**config.mk**
```make
export PLATFORM = ihp-sg13g2
export DESIGN_NAME = ocupacao_ctrl
export DESIGN_NICKNAME = d
export VERILOG_FILES = /design/src/rtl/ocupacao_pkg.sv /design/src/rtl/debounce_sinal.sv /design/src/rtl/ocupacao_ctrl.sv
export SDC_FILE = /design/constraint.sdc
export NUM_CORES = 1
export LEC_CHECK = 0
export BUFFER_PORTS_ARGS = -buffer_cell sg13g2_buf_2
export CORE_MARGIN = 18
export CORE_UTILIZATION = 57
export CTS_CLUSTER_SIZE = 6
export DETAILED_ROUTE_END_ITERATION = 6
export HOLD_SLACK_MARGIN = 0.1
export MAX_ROUTING_LAYER = Metal4
export PLACE_DENSITY_LB_ADDON = 0.2
export SLEW_MARGIN = 20
export SYNTH_ARGS = -nofsm -noshare
export SYNTH_HDL_FRONTEND = slang
export SYNTH_SLANG_ARGS = --single-unit
```
**constraint.sdc**
```tcl
create_clock -name clk -period 2 [get_ports clk]
set_clock_uncertainty 0.15 [all_clocks]
set_input_delay 0.3 -clock clk [delete_from_list [all_inputs] [get_ports clk]]
set_output_delay 0.3 -clock clk [all_outputs]
set_load 0.05 [all_outputs]
```
**src/rtl/ocupacao_pkg.sv**
```systemverilog
// ---------------------------------------------------------------------------
// ocupacao_pkg
// Shared types and constants for the occupancy controller.
//   estado_t          : FSM state encoding (LIVRE, CONFIRMA, OCUPADO, ESPERA)
//   *_CYC_DEF         : default debounce / confirm / hold cycle counts
//   cnt_width()       : bits needed to hold values 0..n-1 (never less than 1)
//   max2()            : larger of two ints, for sizing the shared timer
// ---------------------------------------------------------------------------
package ocupacao_pkg;

  typedef enum logic [1:0] {
    LIVRE    = 2'b00,
    CONFIRMA = 2'b01,
    OCUPADO  = 2'b10,
    ESPERA   = 2'b11
  } estado_t;

  localparam int DEB_CYC_DEF  = 50000;
  localparam int CONF_CYC_DEF = 25000000;
  localparam int HOLD_CYC_DEF = 250000000;

  localparam int CONTAGEM_W = 16;

  function automatic int cnt_width(input int n);
    return (n <= 2) ? 1 : $clog2(n);
  endfunction

  function automatic int max2(input int a, input int b);
    return (a > b) ? a : b;
  endfunction

endpackage

```
**src/rtl/debounce_sinal.sv**
```systemverilog
// ---------------------------------------------------------------------------
// debounce_sinal
// Two-flop synchronizer followed by a persistence filter: the output only
// follows the synchronized input after it has differed from the output for
// DEB_CYC consecutive cycles.
//   clk  : clock, rising edge
//   rst  : synchronous active-high reset
//   din  : asynchronous raw input
//   dout : synchronized, debounced output
// ---------------------------------------------------------------------------
module debounce_sinal
  import ocupacao_pkg::*;
#(
  parameter int DEB_CYC = DEB_CYC_DEF
) (
  input  logic clk,
  input  logic rst,
  input  logic din,
  output logic dout
);

  localparam int            CW       = cnt_width(DEB_CYC);
  localparam logic [CW-1:0] CNT_LAST = CW'(DEB_CYC - 1);

  logic          r_s1;
  logic          r_s2;
  logic          r_db;
  logic [CW-1:0] r_cnt;

  always_ff @(posedge clk) begin
    if (rst) begin
      r_s1  <= 1'b0;
      r_s2  <= 1'b0;
      r_db  <= 1'b0;
      r_cnt <= '0;
    end else begin
      r_s1 <= din;
      r_s2 <= r_s1;
      if (r_s2 == r_db) begin
        // Any agreement restarts the persistence window.
        r_cnt <= '0;
      end else if (r_cnt == CNT_LAST) begin
        r_db  <= r_s2;
        r_cnt <= '0;
      end else begin
        r_cnt <= r_cnt + 1'b1;
      end
    end
  end

  assign dout = r_db;

endmodule

```
**src/rtl/ocupacao_ctrl.sv**
```systemverilog
// ---------------------------------------------------------------------------
// ocupacao_ctrl
// Occupancy controller: debounces a presence sensor, confirms entry after
// CONF_CYC cycles of presence, releases after HOLD_CYC cycles of absence,
// and counts confirmed occupations.
//   clk            : clock, rising edge
//   rst            : synchronous active-high reset
//   sensor         : raw asynchronous presence sensor (1 = presence)
//   forca_livre    : level-sensitive manual release (1 = force free)
//   ocupado        : 1 in OCUPADO/ESPERA
//   aguardando     : 1 in CONFIRMA/ESPERA
//   evento_entrada : one-cycle pulse on CONFIRMA -> OCUPADO
//   evento_saida   : one-cycle pulse on OCUPADO/ESPERA -> LIVRE
//   contagem       : saturating count of confirmed occupations
// ---------------------------------------------------------------------------
module ocupacao_ctrl
  import ocupacao_pkg::*;
#(
  parameter int DEB_CYC  = DEB_CYC_DEF,
  parameter int CONF_CYC = CONF_CYC_DEF,
  parameter int HOLD_CYC = HOLD_CYC_DEF
) (
  input  logic                  clk,
  input  logic                  rst,
  input  logic                  sensor,
  input  logic                  forca_livre,
  output logic                  ocupado,
  output logic                  aguardando,
  output logic                  evento_entrada,
  output logic                  evento_saida,
  output logic [CONTAGEM_W-1:0] contagem
);

  localparam int            TW        = cnt_width(max2(CONF_CYC, HOLD_CYC));
  localparam logic [TW-1:0] TMR_MAX   = TW'(max2(CONF_CYC, HOLD_CYC) - 1);
  localparam logic [TW-1:0] CONF_LAST = TW'(CONF_CYC - 1);
  localparam logic [TW-1:0] HOLD_LAST = TW'(HOLD_CYC - 1);

  logic                  w_sensor_db;
  estado_t               r_estado;
  estado_t               w_estado_next;
  logic [TW-1:0]         r_timer;
  logic [CONTAGEM_W-1:0] r_contagem;
  logic                  r_ev_ent;
  logic                  r_ev_sai;
  logic                  w_ev_ent_next;
  logic                  w_ev_sai_next;

  debounce_sinal #(
    .DEB_CYC (DEB_CYC)
  ) u_debounce (
    .clk  (clk),
    .rst  (rst),
    .din  (sensor),
    .dout (w_sensor_db)
  );

  // State register, shared timer, event registers and occupation counter.
  always_ff @(posedge clk) begin
    if (rst) begin
      r_estado   <= LIVRE;
      r_timer    <= '0;
      r_contagem <= '0;
      r_ev_ent   <= 1'b0;
      r_ev_sai   <= 1'b0;
    end else begin
      r_estado <= w_estado_next;
      // Timer restarts on each state change; it saturates so long stays in
      // LIVRE/OCUPADO cannot wrap it back into a matching value.
      if (w_estado_next != r_estado) begin
        r_timer <= '0;
      end else if (r_timer != TMR_MAX) begin
        r_timer <= r_timer + 1'b1;
      end
      r_ev_ent <= w_ev_ent_next;
      r_ev_sai <= w_ev_sai_next;
      if (w_ev_ent_next && (r_contagem != {CONTAGEM_W{1'b1}})) begin
        r_contagem <= r_contagem + 1'b1;
      end
    end
  end

  // Next-state logic; manual release overrides every other transition.
  always_comb begin
    w_estado_next = r_estado;
    w_ev_ent_next = 1'b0;
    w_ev_sai_next = 1'b0;
    if (forca_livre) begin
      w_estado_next = LIVRE;
      w_ev_sai_next = (r_estado == OCUPADO) || (r_estado == ESPERA);
    end else begin
      case (r_estado)
        LIVRE: begin
          if (w_sensor_db) w_estado_next = CONFIRMA;
        end
        CONFIRMA: begin
          if (!w_sensor_db) begin
            w_estado_next = LIVRE;
          end else if (r_timer == CONF_LAST) begin
            w_estado_next = OCUPADO;
            w_ev_ent_next = 1'b1;
          end
        end
        OCUPADO: begin
          if (!w_sensor_db) w_estado_next = ESPERA;
        end
        ESPERA: begin
          if (w_sensor_db) begin
            w_estado_next = OCUPADO;
          end else if (r_timer == HOLD_LAST) begin
            w_estado_next = LIVRE;
            w_ev_sai_next = 1'b1;
          end
        end
        default: w_estado_next = LIVRE;
      endcase
    end
  end

  // Outputs decoded purely from registers.
  always_comb begin
    ocupado        = (r_estado == OCUPADO) || (r_estado == ESPERA);
    aguardando     = (r_estado == CONFIRMA) || (r_estado == ESPERA);
    evento_entrada = r_ev_ent;
    evento_saida   = r_ev_sai;
    contagem       = r_contagem;
  end

endmodule

```
### Yosys cells after proc, flatten, opt, wreduce, memory -nomap -nowiden

Index checks and enable logic that the tools add are counted.

* bits of input ports: 4
* bits in registers: 67
* output and inout port bits: 20
* word-level logic and storage cells: 46

* equal/unequal tests: 10
* bitwise operators: 1
* add/sub/neg operators: 3
* reduce and logical (&&, ||, !) cells: 7
* muxes and demuxes: 16

Operators with widths (number)
* adder 16 x 1 -> 16 bit, second input constant: 2
* adder 28 x 1 -> 28 bit, second input constant: 1
* == test 28 x 25 -> 1 bit, second input constant: 1
* == test 28 bit, second input constant: 1
* != test 28 bit, second input constant: 1
* == test 16 bit, second input constant: 1
* != test 16 bit, second input constant: 1
* 2-to-1 mux 2 bit: 7
* 2-to-1 mux 1 bit: 8
* one-hot mux 2 bit (4 select lines): 1
* == test 2 bit, second input constant: 2
* OR reduction 3 bit: 1
* == test 2 x 1 -> 1 bit, second input constant: 1
* logical NOT 2 bit: 1
* logical OR 1 bit: 2
* != test 2 bit: 1
* AND reduction 2 bit: 1
* OR reduction 2 bit: 1
* == test 1 bit: 1
* logical AND 1 bit: 1
* inverter 1 bit: 1

### Logic depth before layout (Yosys ltp)

Gate-level depths: netlist of run 1.

* word-level depth: 7
* gate-level depth with buffers: 10
* mapped depth without buffers: 6

### By module

A second synthesis of run 1 with hierarchy kept.

* cells, all modules: 380
* area total of the unflattened synthesis: 6598.9 um2

By module, submodules not included
* ocupacao_ctrl: area each 4893.4 um2, cells an instance 282, instances 1, seq. area each 2351.5 um2
* debounce_sinal: area each 1705.5 um2, cells an instance 98, instances 1, seq. area each 930.8 um2

### Worst setup path before layout of run 1

No wires, ideal clock.

* path type: register to register
* start point: reg r_contagem[0] (netlist: contagem[0])
* end point: reg r_contagem[5] (netlist: contagem[5])
* setup time: 0.122 ns
* path buffers: 1
* cell stages (with the launch flop): 8
* path slack: 0.348 ns
* data arrival time: 1.380 ns
* clock period less this slack: 1.652 ns
* required time: 1.728 ns
* path through: dfrbpq_1 nand4_1 nor3_1 and3_1 buf_8 nor4_1 xnor2_1 nor2_1

* cells in the longest elaborated chain, start to end: 2
* elaborated cells on any way between the ends: 3
* classes of those cells: add/sub: 1; eq/ne: 1; reduce/logical: 1

Ends and longest elaborated chain
* from (decl): line ocupacao_ctrl.sv:43 `logic [CONTAGEM_W-1:0] r_contagem;`
* from (signal assigned): line ocupacao_ctrl.sv:78 `r_contagem <= r_contagem + 1'b1;`
* branches (longest 2 deep; another with adder 16 x 1 -> 16 bit)

Several ways; the timed one is not identified.
A chain may end at the register's enable or synchronous reset.

### Worst setup path in the final report of run 1

* start point: reg r_timer[2]
* end point: reg r_contagem[11] (netlist: contagem[11])

* cells in the longest elaborated chain, start to end: 6

Ends and longest elaborated chain
* from (decl): line ocupacao_ctrl.sv:42 `logic [TW-1:0] r_timer;`
* from (signal assigned): line ocupacao_ctrl.sv:73 `r_timer <= r_timer + 1'b1;`
* == test 28 x 25 -> 1 bit: line ocupacao_ctrl.sv:99 `end else if (r_timer == CONF_LAST) begin`
* 2-to-1 mux 1 bit: line ocupacao_ctrl.sv:99
* 2-to-1 mux 1 bit: line ocupacao_ctrl.sv:97 `if (!w_sensor_db) begin`
* 2-to-1 mux 1 bit: line ocupacao_ctrl.sv:92 `case (r_estado)`
* 2-to-1 mux 1 bit: line ocupacao_ctrl.sv:88 `if (forca_livre) begin`
* logical AND 1 bit: line ocupacao_ctrl.sv:77 `if (w_ev_ent_next && (r_contagem != {CONTAGEM_W{1'b1}})) begin`

Every way passes these cells.

==> results of run 1 <==
## sequential cells by signal, summed over array words and instances, names as in the netlist
signal            count
evento_saida          1
u_debounce.r_s1       1
u_debounce.dout       1
r_estado              2
evento_entrada        1
r_timer              28
u_debounce.r_cnt     16
contagem             16
u_debounce.r_s2       1
## worst register-to-register path, stage delays in order, from the launching register on
cell             delay [ps]
sg13g2_dfrbpq_1         210
sg13g2_nand4_1          240
sg13g2_nor4_1           210
sg13g2_nand4_1          160
sg13g2_buf_1            190
sg13g2_buf_1            170
sg13g2_nor4_2           190
sg13g2_xnor2_1          130
sg13g2_nor2_1            50
## worst paths after layout
kind | start | endpoint | slack, ps | cells after the start
worst min register to register | u_debounce.r_s1 | u_debounce.r_s2 | 120 | 1
worst max register to register | r_timer[2] | contagem[11] | 180 | 8
worst min-delay path | u_debounce.r_s1 | u_debounce.r_s2 | 120 | 1
worst max-delay path | r_timer[2] | contagem[11] | 180 | 8
## power groups by stage
stage	clock [uW]	combinational [uW]	sequential, uW
after floorplan	0	35.7	1840
after global placement	0	40.8	1840
after detailed placement	0	40.8	1840
after CTS	1030	44.8	1820
after global routing	1090	53.2	1820
final	1000	46.5	1820
## area by class of cell
type,count,area (um^2),share of cell area
flip-flops and latches,67,3280,0.425
repair buffers,44,396,0.0512
clock buffers,17,392,0.0507
clock inverters,13,70.8,0.00915
multi-input cells,290,3030,0.392
tie cells,67,486,0.0629
inverters,14,76.2,0.00986
## logic make-up after synthesis
| group | Yosys count |
|---|---|
| and+or+nand+nor | 219 |
| DFF | 67 |
| xor gates and xnor gates | 51 |
| buffers and inverters | 27 |
| AOI/OAI and AO/OA | 16 |
| muxes | 4 |
| other | 1 |
## per-layer routing
metal | track usage | vias to the layer above
Metal4 | 0 | 0
Metal5 | - | -
Metal2 | 0.196 | 1209
Metal3 | 0.105 | 58
Metal1 | - | 1537
## cells in the final DEF (no fill, tap or decap), drive strengths merged
cell type    instances
dfrbpq              67
tiehi               67
buf                 58
nor2                46
xnor2               36
and2                31
inv                 27
nand2               27
nor3                24
nor4                19
nand2b              17
nand4               17
xor2                15
nand3               10
a21oi                9
and4                 9
nor2b                8
or2                  4
mux2                 4
o21ai                3
and3                 3
dlygate4sd3          3
a21o                 2
a221oi               2
or4                  2
nand3b               1
or3                  1
## per-stage QoR
stage                     cell area (um^2)  utilization  total power [uW]
final                                 7730        0.685              2870
after global routing                  7730        0.685              2970
after CTS                             7730        0.685              2900
after detailed placement              7220        0.640              1880
after global placement                7220        0.640              1880
after floorplan                       7030            -              1880
==> results, run 1 <==
- The routability-driven placement congestion ratio is 0.597.
- The layout-stage area growth over the synthesis result is 17.9%.
- Of the total power, registers draw 0.635.
- The share of total power dissipated in combinational logic is 0.016.
- The final layout contains 505 nets.
- The power per unit of standard cell area is 372 nW/um^2.
- The placement-stage worst setup slack is 185 ps.
- Detailed routing placed a total of 4120 um of wire on Metal3.
- Of the total power, the share spent switching nets is 0.145.
- The starting DRC count in detailed routing is 235.
- The tree is rooted in a sg13g2_buf_4.
- Once detailed placement completed, the half-perimeter wirelength came to 7520 um.
- The worst path in the final design needs a cycle of 1820 ps, including I/O delays and setup.
- The slowest cell on the critical path is sg13g2_nand4_1.
- The remaining routing DRC violations is 0.
- The mean area per synthesized cell is 17.0 um^2.
- Ranked by total cell area, the synthesized netlist is headed by sg13g2_dfrbpq_1 (50%), sg13g2_xnor2_1 (8.0%), sg13g2_nor2_1 (5.1%), sg13g2_and2_1 (4.3%), sg13g2_xor2_1 (3.3%).
- In this run, distinct cell masters in the synthesized netlist total 32.
- The number of max-fanout violations in the final report is 1.
- The flow ran to the end, but the final reports show violations.
- The worst pin sits at a relative slew slack of 0.848.
- The clock share of power is 0.349.
- The type of the worst min-delay path is reg -> reg.
- TritonCTS built the clock tree.
- The number of input and output port buffers inserted is 23.
- The final reports fail on fanout limit.
- The total net switching power is 417 uW.
- The XOR/XNOR share of the synthesized area is 0.113.
- Max-cap violations in this run came to 0.
- The quantity of hold-fixing buffers added after cts is 3.
- The first global-routing pass estimated 16700 um of wire.
- The post-route Metal2 wirelength is 5540 um.
- The final max-slew violation count is 0.
- Together, buffers and inverters on the worst path number 2.
- The number of antenna diodes in the final layout is 0.
- Across every metal layer, demand over resource in global routing totals 0.101.
- For the worst setup path, the data arrival time is 1880 ps.
- The number of antenna violations at the first check in global routing is 0.
- The flip-flop cell with the highest count after synthesis is sg13g2_dfrbpq_1.
- In the final layout, the share of cells above drive strength 1 is 0.0918.
- The final sum of negative setup slack is 0 ps.
- Sorting the synthesized cells by how often they occur yields sg13g2_dfrbpq_1 (67), sg13g2_nor2_1 (46), sg13g2_xnor2_1 (36).
- The floorplan has 28 rows.
- In the routed layout, each cell is associated on average with a via count of 5.48.
- The area fraction in compound gates after synthesis is 0.0249.
- The tightest hold path in the finished design has a slack of 116 ps.
- The top routing layer in use is Metal4.
- In this run the remaining antenna-violating nets after routing total 0.
- The sum of overflow across all layers after global routing is 0.
- The basic-gate share of the synthesized area counting and, or, nand and nor cells is 0.313.
- The die covers 20500 um^2.
- The maximum resistive drop on vdd is 5.72 mV.
- Summing every instance area after synthesis gives 6560 um^2.
- The leakage power total is 0.257 uW.
- The count of final setup violators is 0.
- The largest net degree at the start of global routing is 17.
- Including well taps, the total number of placed cells is 479.
- In this run, synthesis produced a sequential element count of 67.
- The endpoint kind of the worst setup timing path is a flip-flop.
- The first TritonRoute pass finished after 4 iterations.
- After clock tree synthesis, the setup repair step added 0 buffers.
- The die is 143 um wide.
- At the worst endpoint, the required time is 2060 ps.
- For this configuration, the core starts out at a cell density of 0.581.
- Internal power comes to 2460 uW.
- The sequential-to-total area share from yosys stat is 0.501.
- In this design, the largest share of critical-path delay is due to simple AND/OR/NAND/NOR gates.
- At the pin with the least slew margin, the transition time is 382 ps.
- During tapcell insertion the tool placed 0 well taps.
- Post-CTS repair changed the size of 0 cells.
- The cell taking the most area after synthesis is sg13g2_dfrbpq_1.
- The kind of launch point of the worst setup path is a flip-flop.
- The number of hold-slack violations in the final timing report is 0.
- The clock-pin slew of the registers on the worst-case setup and hold paths is 30 ps.
- The routed wire length per instance is 19.4 um.
- The number of global-route vias before repair is 2875.
- The number of clock buffers added by TritonCTS is 17.
- The number of primary I/O pins is 24.
- The non-filler instance count after layout is 512.
- The final wirelength is 9930 um.
- The multiplexer area fraction after synthesis is 0.0111.
- The number of fill cells in the layout is 532.
- By area, the combinational part of the netlist is dominated by simple AND/OR/NAND/NOR gates.
- The number of buffers on the longest clock path is 2.
- The insertion delay to the later sink of the worst-skew pair is 330 ps.
- Yosys instantiated no cell more often than sg13g2_dfrbpq_1.
- The vertical extent of the die is 143 um.
- Setup repair after global routing left no endpoint under its margin.
- In the synthesized netlist, the number of instances is 385.
- Traced cell by cell, the critical path runs through nand4_1 > nor4_1 > nand4_1 > buf_1 > buf_1 > nor4_2 > xnor2_1 > nor2_1.
- The vias after detailed routing is 2804.
- In the finished design, the share of the clock period the worst path needs comes to 0.908.
- For this run, the top clock speed supported by timing is 550 MHz.
- The H-tree was split into 4 levels.
- The share of synthesized area in the top cell type comes to 0.501.
- The smallest setup slack after layout is 183 ps.
- In this run the worst path has a maximum fanout of 8.
- The highest cell delay on the worst timing path is 240 ps.
- The tree built by TritonCTS fans out to 67 sinks.
- The total number of yosys warnings is 1.
- The floorplan step defined a core boundary enclosing 11300 um^2.
- The wire length on Metal4 is 270 um.
- The critical path is of the reg -> reg type.
No activity file was read; power rests on OpenSTA's default activity.
==> run 2, diff against run 1 <==
- SYNTH_HIERARCHICAL: unset -> 1
==> results, run 2 <==
- The die area was 20600 um^2 (+0.50%).
- The most numerous cell in the Yosys netlist is sg13g2_dfrbpq_1.
- The number of max-fanout violations in the final report was 1 (unchanged).
- The internal power of the cells is 2450 uW (-0.14%).
- The vias after detailed routing was 2793 (-0.39%).
- The final cycle utilization of the critical path is 0.901 (-0.00712).
- The run finished, with violations left.
- The mean area per synthesized cell is 17.4 um^2 (+2.0%).
- The startpoint of the lowest-slack hold path is u_debounce/r_s1.
- The overall power consumption is 2860 uW (-0.34%).
- The largest individual stage delay along the critical path comes from the cell sg13g2_dfrbpq_1.
- The fraction of power consumed by combinational cells is 0.016 (about the same).
- The largest register by flop count is r_timer.
- The area growth from synthesis to layout is 16.9%.
- The sequential-to-total area share from yosys stat came to 0.497 (-0.00330).
- The worst path required time is 2060 ps (about the same).
- The leakage power total is 0.260 uW (+0.92%).
- The routing usage on Metal2 was 0.178 (-0.0172).
- The power share of the sequential group came to 0.636 (about the same).
- The clock share of power is 0.348 (about the same).
- The starting DRC count in detailed routing came to 153 (-35%).
- The sum of overflow across all layers after global routing is 0 (unchanged).
- The clock tree from TritonCTS is done.
- The buffer cell driving the clock tree root is sg13g2_buf_4.
- The power per unit of standard cell area is 371 nW/um^2 (-0.13%).
- The core box area is 11300 um^2 (+0.45%).
- The number of clock sinks came to 67 (unchanged).
- The fraction of final layout cells sized beyond drive strength 1 came to 0.138 (+0.0463).
- The reg-to-reg setup timing slack is 200 ps (about the same).
- In the layout the commonest cells are sg13g2_dfrbpq_1 (67), sg13g2_tiehi (67), sg13g2_nor2_1 (46).
- The final wirelength is 9610 um (-3.2%).
- The remaining antenna violation count was 0 (unchanged).
- Walking the worst path, the cells encountered are nor2b_1 > nand4_1 > or4_1 > a221oi_1 > or3_1 > buf_2 > nor2_2.
- The final core utilization is 0.681 (-0.00451).
- The beginning of the critical path is r_timer[24].
- The worst setup path is captured at a flip-flop.
- The buffers inserted during post-CTS setup optimization is 0 (unchanged).
- The remaining routing DRC violations came to 0 (unchanged).
- The data arrival time of the worst path is 1860 ps (-20 ps).
- The length of the first detailed-routing pass in iterations is 4 (unchanged).
- The global-route usage over all layers is 0.0972 (-0.00339).
- The count of max-cap constraint violations is 0 (unchanged).
- The largest fanout of any net on the critical path is 8 (unchanged).
- The final max-slew violation count is 0 (unchanged).
- The number of hold-slack violations in the final timing report is 0 (unchanged).
- The non-filler instance count after layout is 507 (-0.98%).
- The number of primary I/O pins came to 24 (unchanged).
- The count of standard-cell rows is 28 (unchanged).
- The routed wire length per instance was 18.9 um (-2.3%).
- The pin slew with the least headroom to its limit is 384 ps (+1.75 ps).
- The final antenna diode count is 0 (unchanged).
- The final HPWL from detailed placement was 7170 um (-4.7%).
- The routability-driven placement congestion ratio is 0.554 (-7.2%).
- In the synthesized netlist the dominant register cell turns out to be sg13g2_dfrbpq_1.
- The final sum of negative setup slack is 0 ps (unchanged).
- The Metal4 track utilization from global routing is 0 (unchanged).
- The number of distinct library cell variants in the gate-level netlist after synthesis is 33 (+3.1%).
- The cell area after technology mapping is 6600 um^2 (+0.66%).
- The number of vias per cell after detailed routing was 5.51 (+0.59%).
- The critical path class is reg -> reg.
- In this run the critical register-to-register path is launched from r_timer[24].
- The number of antenna violations at the first check in global routing came to 0 (unchanged).
- The maximum clock rate is 555 MHz (+0.79%).
- The global-route wire length before repair was 16300 um (-2.5%).
- Setup repair after global routing left no endpoint under its margin.
- The count of inserted tapcells is 0 (unchanged).
- The largest net degree at the start of global routing is 17 (unchanged).
- The flip-flop count of the largest register, all copies and words added is 28 (unchanged).
- The checks that failed: fanout limit.
- The smallest setup slack after layout is 197 ps (+14.2 ps).
- The fraction of synthesized cell area taken by the top area cell type came to 0.497 (-0.00330).
- The placement-stage worst setup slack is 215 ps (+30.8 ps).
- The initial standard-cell utilization of the core is 0.582 (+0.00124).
- The tightest min-delay check is of the reg -> reg type.
- The insertion delay to the later sink of the worst-skew pair is 330 ps (about the same).
- The number of global-route vias before repair came to 2894 (+0.66%).
- The total number of yosys warnings was 4 (+3).
- The quantity of gates resized following cts is 0 (unchanged).
- The register bit count reported by yosys came to 67 (unchanged).
- The worst setup path is launched from a flip-flop.
- The count of final setup violators is 0 (unchanged).
- The switching portion of total power is 0.143 (-0.00173).
- Ranked by total cell area, the synthesized netlist is headed by sg13g2_dfrbpq_1 (50%), sg13g2_xor2_1 (6.2%), sg13g2_nor2_1 (5.1%), sg13g2_xnor2_1 (4.8%), sg13g2_nand4_1 (3.8%).
- The CTS buffer count is 17 (unchanged).
- Sorting the synthesized cells by how often they occur yields sg13g2_dfrbpq_1 (67), sg13g2_nor2_1 (46), sg13g2_xor2_1 (28).
- The clock-pin slew of the registers on the worst-case setup and hold paths was 30 ps (about the same).
- The number of H-tree branching levels came to 4 (unchanged).
- The most heavily used metal layer in global routing is Metal2.
- The instance count of the mapped netlist was 380 (-1.3%).
- The vertical extent of the die was 144 um (+0.25%).
- Summed over all instances, the cell type with the most area after synthesis is sg13g2_dfrbpq_1.
- The number of input and output port buffers inserted is 23 (unchanged).
- The number of buffers on the longest clock path is 2 (unchanged).
- The number of placed instances with taps included is 473 (-1.3%).
- The net count reported at finish came to 500 (-0.99%).
- The maximum resistive drop on vdd is 3.20 mV (-44%).
- The shortest clock period the worst path allows after layout is 1800 ps (-14.2 ps).
- The highest cell delay on the worst timing path is 270 ps (+30 ps).
- The die width is 144 um (+0.25%).
- The global routing usage on Metal3 was 0.109 (+0.00465).
- The total net switching power was 411 uW (-1.5%).
- The number of fill cells in the layout came to 549 (+3.2%).
- The relative slew slack is 0.847 (about the same).
==> run 2: repair_timing <==
action,in CTS,in global routing
hold buffers,4,0
endpoints found under the hold margin,5,0
endpoints found under the setup margin,0,0
==> run 2: cell type report <==
class                      instances  area, um^2  area share
multi-input combinational        284        3000       0.388
tie                               67         486      0.0630
timing repair buffer              44         405      0.0525
clock buffer                      17         392      0.0508
sequential                        67        3280       0.426
clock inverter                    13        70.8     0.00917
inverter                          15        81.6      0.0106
==> run 2: power by group through the flow <==
stage,registers (uW),logic (uW),clock network (uW)
floorplan,1840,39.2,0
global placement,1840,37.9,0
detailed placement,1840,38.6,0
CTS,1820,43.7,1020
global route,1820,52.3,1090
finish,1820,45.2,996
==> run 2: critical path: cells and delay by family (launching register included) <==
family	cells	cell delay (ps)
AOI/OAI and AO/OA	1	140
and+or+nand+nor	5	910
buffers and inverters	1	210
DFF	1	270
==> run 2: path summary, 6_finish.rpt <==
check | endpoint | depth (start not counted)
max reg2reg | r_timer[20] | 7
min | u_debounce/r_s2 | 1
min reg2reg | u_debounce/r_s2 | 1
max | r_timer[20] | 7
==> run 2: kinds of logic after synthesis <==
| family | after synthesis | share of synthesized area |
|---|---|---|
| AND/OR/NAND/NOR | 213 | 0.312 |
| XOR/XNOR | 50 | 0.110 |
| buffers and inverters | 27 | 0.0465 |
| other | 2 | 0.00220 |
| AO/OA/AOI/OAI | 21 | 0.0324 |
| flip-flops | 67 | 0.497 |
==> run 2: through the flow <==
stage | hold WS (ps) | cell area [um^2]
floorplan | 93.2 | 7070
CTS | 112 | 7710
global placement | 101 | 7190
detailed placement | 102 | 7190
finish | 111 | 7710
global route | 122 | 7710
==> run 2: metal layers <==
layer / routed length (um) / up-vias
Metal1: - / 1533
Metal2: 5050 / 1197
Metal3: 4210 / 63
Metal4: 346 / 0
Metal5: 0 / -
==> run 3, diff against run 2 <==
- ABC_AREA: unset -> 1
==> results, run 3 <==
- The run finished, with violations left.
- The final reports fail on fanout limit.
- The starting DRC count in detailed routing is 216 (+41%).
- The die width came to 139 um (-3.4%).
- The worst path required time is 2050 ps (about the same).
- The total number of yosys warnings is 4 (unchanged).
- The vias after detailed routing is 2742 (-1.8%).
- The routability-driven placement congestion ratio came to 0.569 (+2.8%).
- The reg-to-reg setup timing slack came to 40 ps (-160 ps).
- The largest fanout of any net on the critical path is 3 (-5).
- In the layout the commonest cells are sg13g2_nor2_1 (74), sg13g2_dfrbpq_1 (67), sg13g2_tiehi (67).
- The endpoint kind of the worst setup timing path is a flip-flop.
- The final max-slew violation count is 0 (unchanged).
- The largest register by flop count is r_timer.
- The length of the first detailed-routing pass in iterations is 4 (unchanged).
- The XOR/XNOR share of the synthesized area is 0.0530 (-0.0569).
- The core box area is 10000 um^2 (-11%).
- The number of buffers on the longest clock path is 2 (unchanged).
- The count of standard-cell rows is 26 (-7.1%).
- The sequential-to-total area share from yosys stat is 0.545 (+0.0478).
- The clock-pin slew of the registers on the worst-case setup and hold paths is 30 ps (about the same).
- The largest total area in the synthesized netlist belongs to sg13g2_dfrbpq_1.
- The cell area after technology mapping is 6020 um^2 (-8.8%).
- The count of max-cap constraint violations is 0 (unchanged).
- The most common cell in the synthesized netlist is sg13g2_nor2_1.
- The number of distinct library cell variants in the gate-level netlist after synthesis is 25 (-24%).
- The number of H-tree branching levels is 4 (unchanged).
- The global-route wire length before repair is 14900 um (-8.6%).
- The tightest min-delay check is of the reg -> reg type.
- The count of final setup violators came to 0 (unchanged).
- The maximum clock rate is 510 MHz (-8.1%).
- The flip-flop count of the largest register, all copies and words added is 28 (unchanged).
- The number of hold-slack violations in the final timing report is 0 (unchanged).
- The pin slew with the least headroom to its limit came to 204 ps (-180 ps).
- The fraction of synthesized cell area taken by the top area cell type was 0.545 (+0.0478).
- The sum of overflow across all layers after global routing is 0 (unchanged).
- The power per unit of standard cell area is 387 nW/um^2 (+4.3%).
- The CTS buffer count is 17 (unchanged).
- The final HPWL from detailed placement is 6980 um (-2.7%).
- The global-route usage over all layers is 0.0947 (-0.00247).
- The count of inserted tapcells is 0 (unchanged).
- The net count reported at finish is 524 (+4.8%).
- The critical path class is reg -> reg.
- The final cycle utilization of the critical path is 0.980 (+0.0790).
- The multiplexer area fraction after synthesis was 0 (unchanged).
- The largest net degree at the start of global routing came to 17 (unchanged).
- The final core utilization is 0.737 (+0.0561).
- Among all flip-flop cells after synthesis, the most frequent one is sg13g2_dfrbpq_1.
- The basic-gate share of the synthesized area counting and, or, nand and nor cells is 0.314 (+0.00222).
- The area fraction in compound gates after synthesis is 0.0286 (-0.00381).
- The die area came to 19300 um^2 (-6.6%).
- The number of max-fanout violations in the final report is 1 (unchanged).
- The routed wire length per instance was 17.2 um (-9.1%).
- The buffer cell driving the clock tree root is sg13g2_buf_4.
- The leakage power total is 0.196 uW (-25%).
- The instance count of the mapped netlist is 387 (+1.8%).
- The fraction of final layout cells sized beyond drive strength 1 was 0.130 (-0.00812).
- The insertion delay to the later sink of the worst-skew pair is 330 ps (about the same).
- The kind of launch point of the worst setup path is a flip-flop.
- The maximum resistive drop on vdd is 4.32 mV (+35%).
- The combinational family with the most area after synthesis is simple AND/OR/NAND/NOR gates.
- The number of vias per cell after detailed routing was 5.16 (-6.3%).
- From synthesis to final layout, the design area changed by 23.0%.
- The number of input and output port buffers inserted was 23 (unchanged).
- The data arrival time of the worst path came to 2020 ps (+160 ps).
- TritonCTS built the clock tree.
- The number of antenna violations at the first check in global routing came to 0 (unchanged).
- The library cell used most frequently in the layout, excluding fill and tap cells, is sg13g2_nor2_1.
- The initial standard-cell utilization of the core is 0.599 (+0.0167).
- The number of primary I/O pins is 24 (unchanged).
- The remaining antenna violation count is 0 (unchanged).
- The remaining routing DRC violations is 0 (unchanged).
- The register bit count reported by yosys is 67 (unchanged).
- The final antenna diode count is 0 (unchanged).
- The shortest clock period the worst path allows after layout is 1960 ps (+158 ps).
- The number of global-route vias before repair is 2742 (-5.3%).
- The overall power consumption is 2870 uW (+0.14%).
- The vertical extent of the die is 139 um (-3.4%).
- The number of clock sinks was 67 (unchanged).
- The relative slew slack came to 0.919 (+0.0716).
- By count the netlist is led by sg13g2_nor2_1 (75), sg13g2_dfrbpq_1 (67), sg13g2_inv_1 (53).
- By area the synthesized netlist is led by sg13g2_dfrbpq_1 (55%), sg13g2_nor2_1 (9.0%), sg13g2_nor3_1 (4.8%), sg13g2_xnor2_1 (4.8%), sg13g2_inv_1 (4.8%).
- The final wirelength was 9150 um (-4.7%).
- The mean area per synthesized cell is 15.6 um^2 (-10%).
run 3: changes by cell type in the layout (fill, tap and decap cells not counted), moves of 11 or more:
| cell | previous run | this run |
|---|---|---|
| sg13g2_inv_1 | 28 | 66 |
| sg13g2_nor2_1 | 46 | 74 |
| sg13g2_xor2_1 | 28 | 2 |
| sg13g2_nand2_1 | 21 | 39 |
| sg13g2_nor2_2 | 19 | 3 |
| sg13g2_nand4_1 | 23 | 8 |
| sg13g2_nor3_1 | 16 | 30 |
| sg13g2_buf_1 | 13 | 26 |
| sg13g2_nor3_2 | 0 | 11 |
run 3: logic make-up (layout without fill, tap and decap cells):
logic type      count (synthesis)  count (layout)
xor+xnor                       22              22
other cells                     2              67
simple gates                  217             217
compound gates                 19              19
buf+inv                        60             139
flops                          67              67
run 3: through the flow:
stage | instance area (um^2) | setup slack, ps | hold WS, ps | std cells | TNS, ps
floorplan | 6490 | 357 | 93.2 | 452 | 0
global placement | 6740 | 75.1 | 101 | 481 | 0
detailed placement | 6740 | 33.1 | 102 | 481 | 0
CTS | 7270 | 21.1 | 110 | 515 | 0
global route | 7400 | -98.4 | 123 | 531 | -136
finish | 7400 | 39.4 | 110 | 531 | 0
run 3: power by group:
part | total (uW) | internal [uW] | switching, uW
Sequential | 1820 | 1820 | 2.79
Clock | 997 | 621 | 377
Combinational | 47.9 | 14.6 | 33.3
run 3: per-layer routing:
layer,wire length [um],global-route usage,vias to the layer above
Metal5,0,-,-
Metal3,3640,0.100,59
Metal2,5260,0.182,1183
Metal1,-,-,1500
Metal4,259,0,0
run 3: final timing paths:
check,start,cells past startpoint,endpoint
hold / removal,u_debounce/r_s1,1,u_debounce/r_s2
setup reg to reg,r_timer[3],17,r_timer[17]
hold reg to reg,u_debounce/r_s1,1,u_debounce/r_s2
setup / recovery,r_timer[3],17,r_timer[17]
run 3: layout make-up:
cell class | count | area (um^2)
fill | 468 | 2640
multi-input combinational | 258 | 2400
sequential | 67 | 3280
timing repair buffer | 54 | 472
clock inverter | 13 | 70.8
inverter | 55 | 303
tie | 67 | 486
clock buffer | 17 | 392
run 3: worst max-delay path, cell delays in order, from the launching register on:
cell and delay, ps:
sg13g2_dfrbpq_1 210, sg13g2_nand2_2 70, sg13g2_nor2_2 80, sg13g2_nand3_1 160, sg13g2_nor3_2 130, sg13g2_nand4_1 140, sg13g2_buf_2 120, sg13g2_buf_1 70
sg13g2_buf_1 70, sg13g2_buf_1 60, sg13g2_buf_1 80, sg13g2_buf_1 70, sg13g2_buf_1 60, sg13g2_buf_1 70, sg13g2_buf_1 80, sg13g2_buf_1 70
sg13g2_xnor2_1 90, sg13g2_nor2_1 60
run 3: what timing repair did:
action                                 in CTS  in global routing
setup buffers                               0                 16
resized for setup                           0                  3
setup endpoints to repair                   0                 18
hold buffers                                4                  0
endpoints found under the hold margin       8                  0
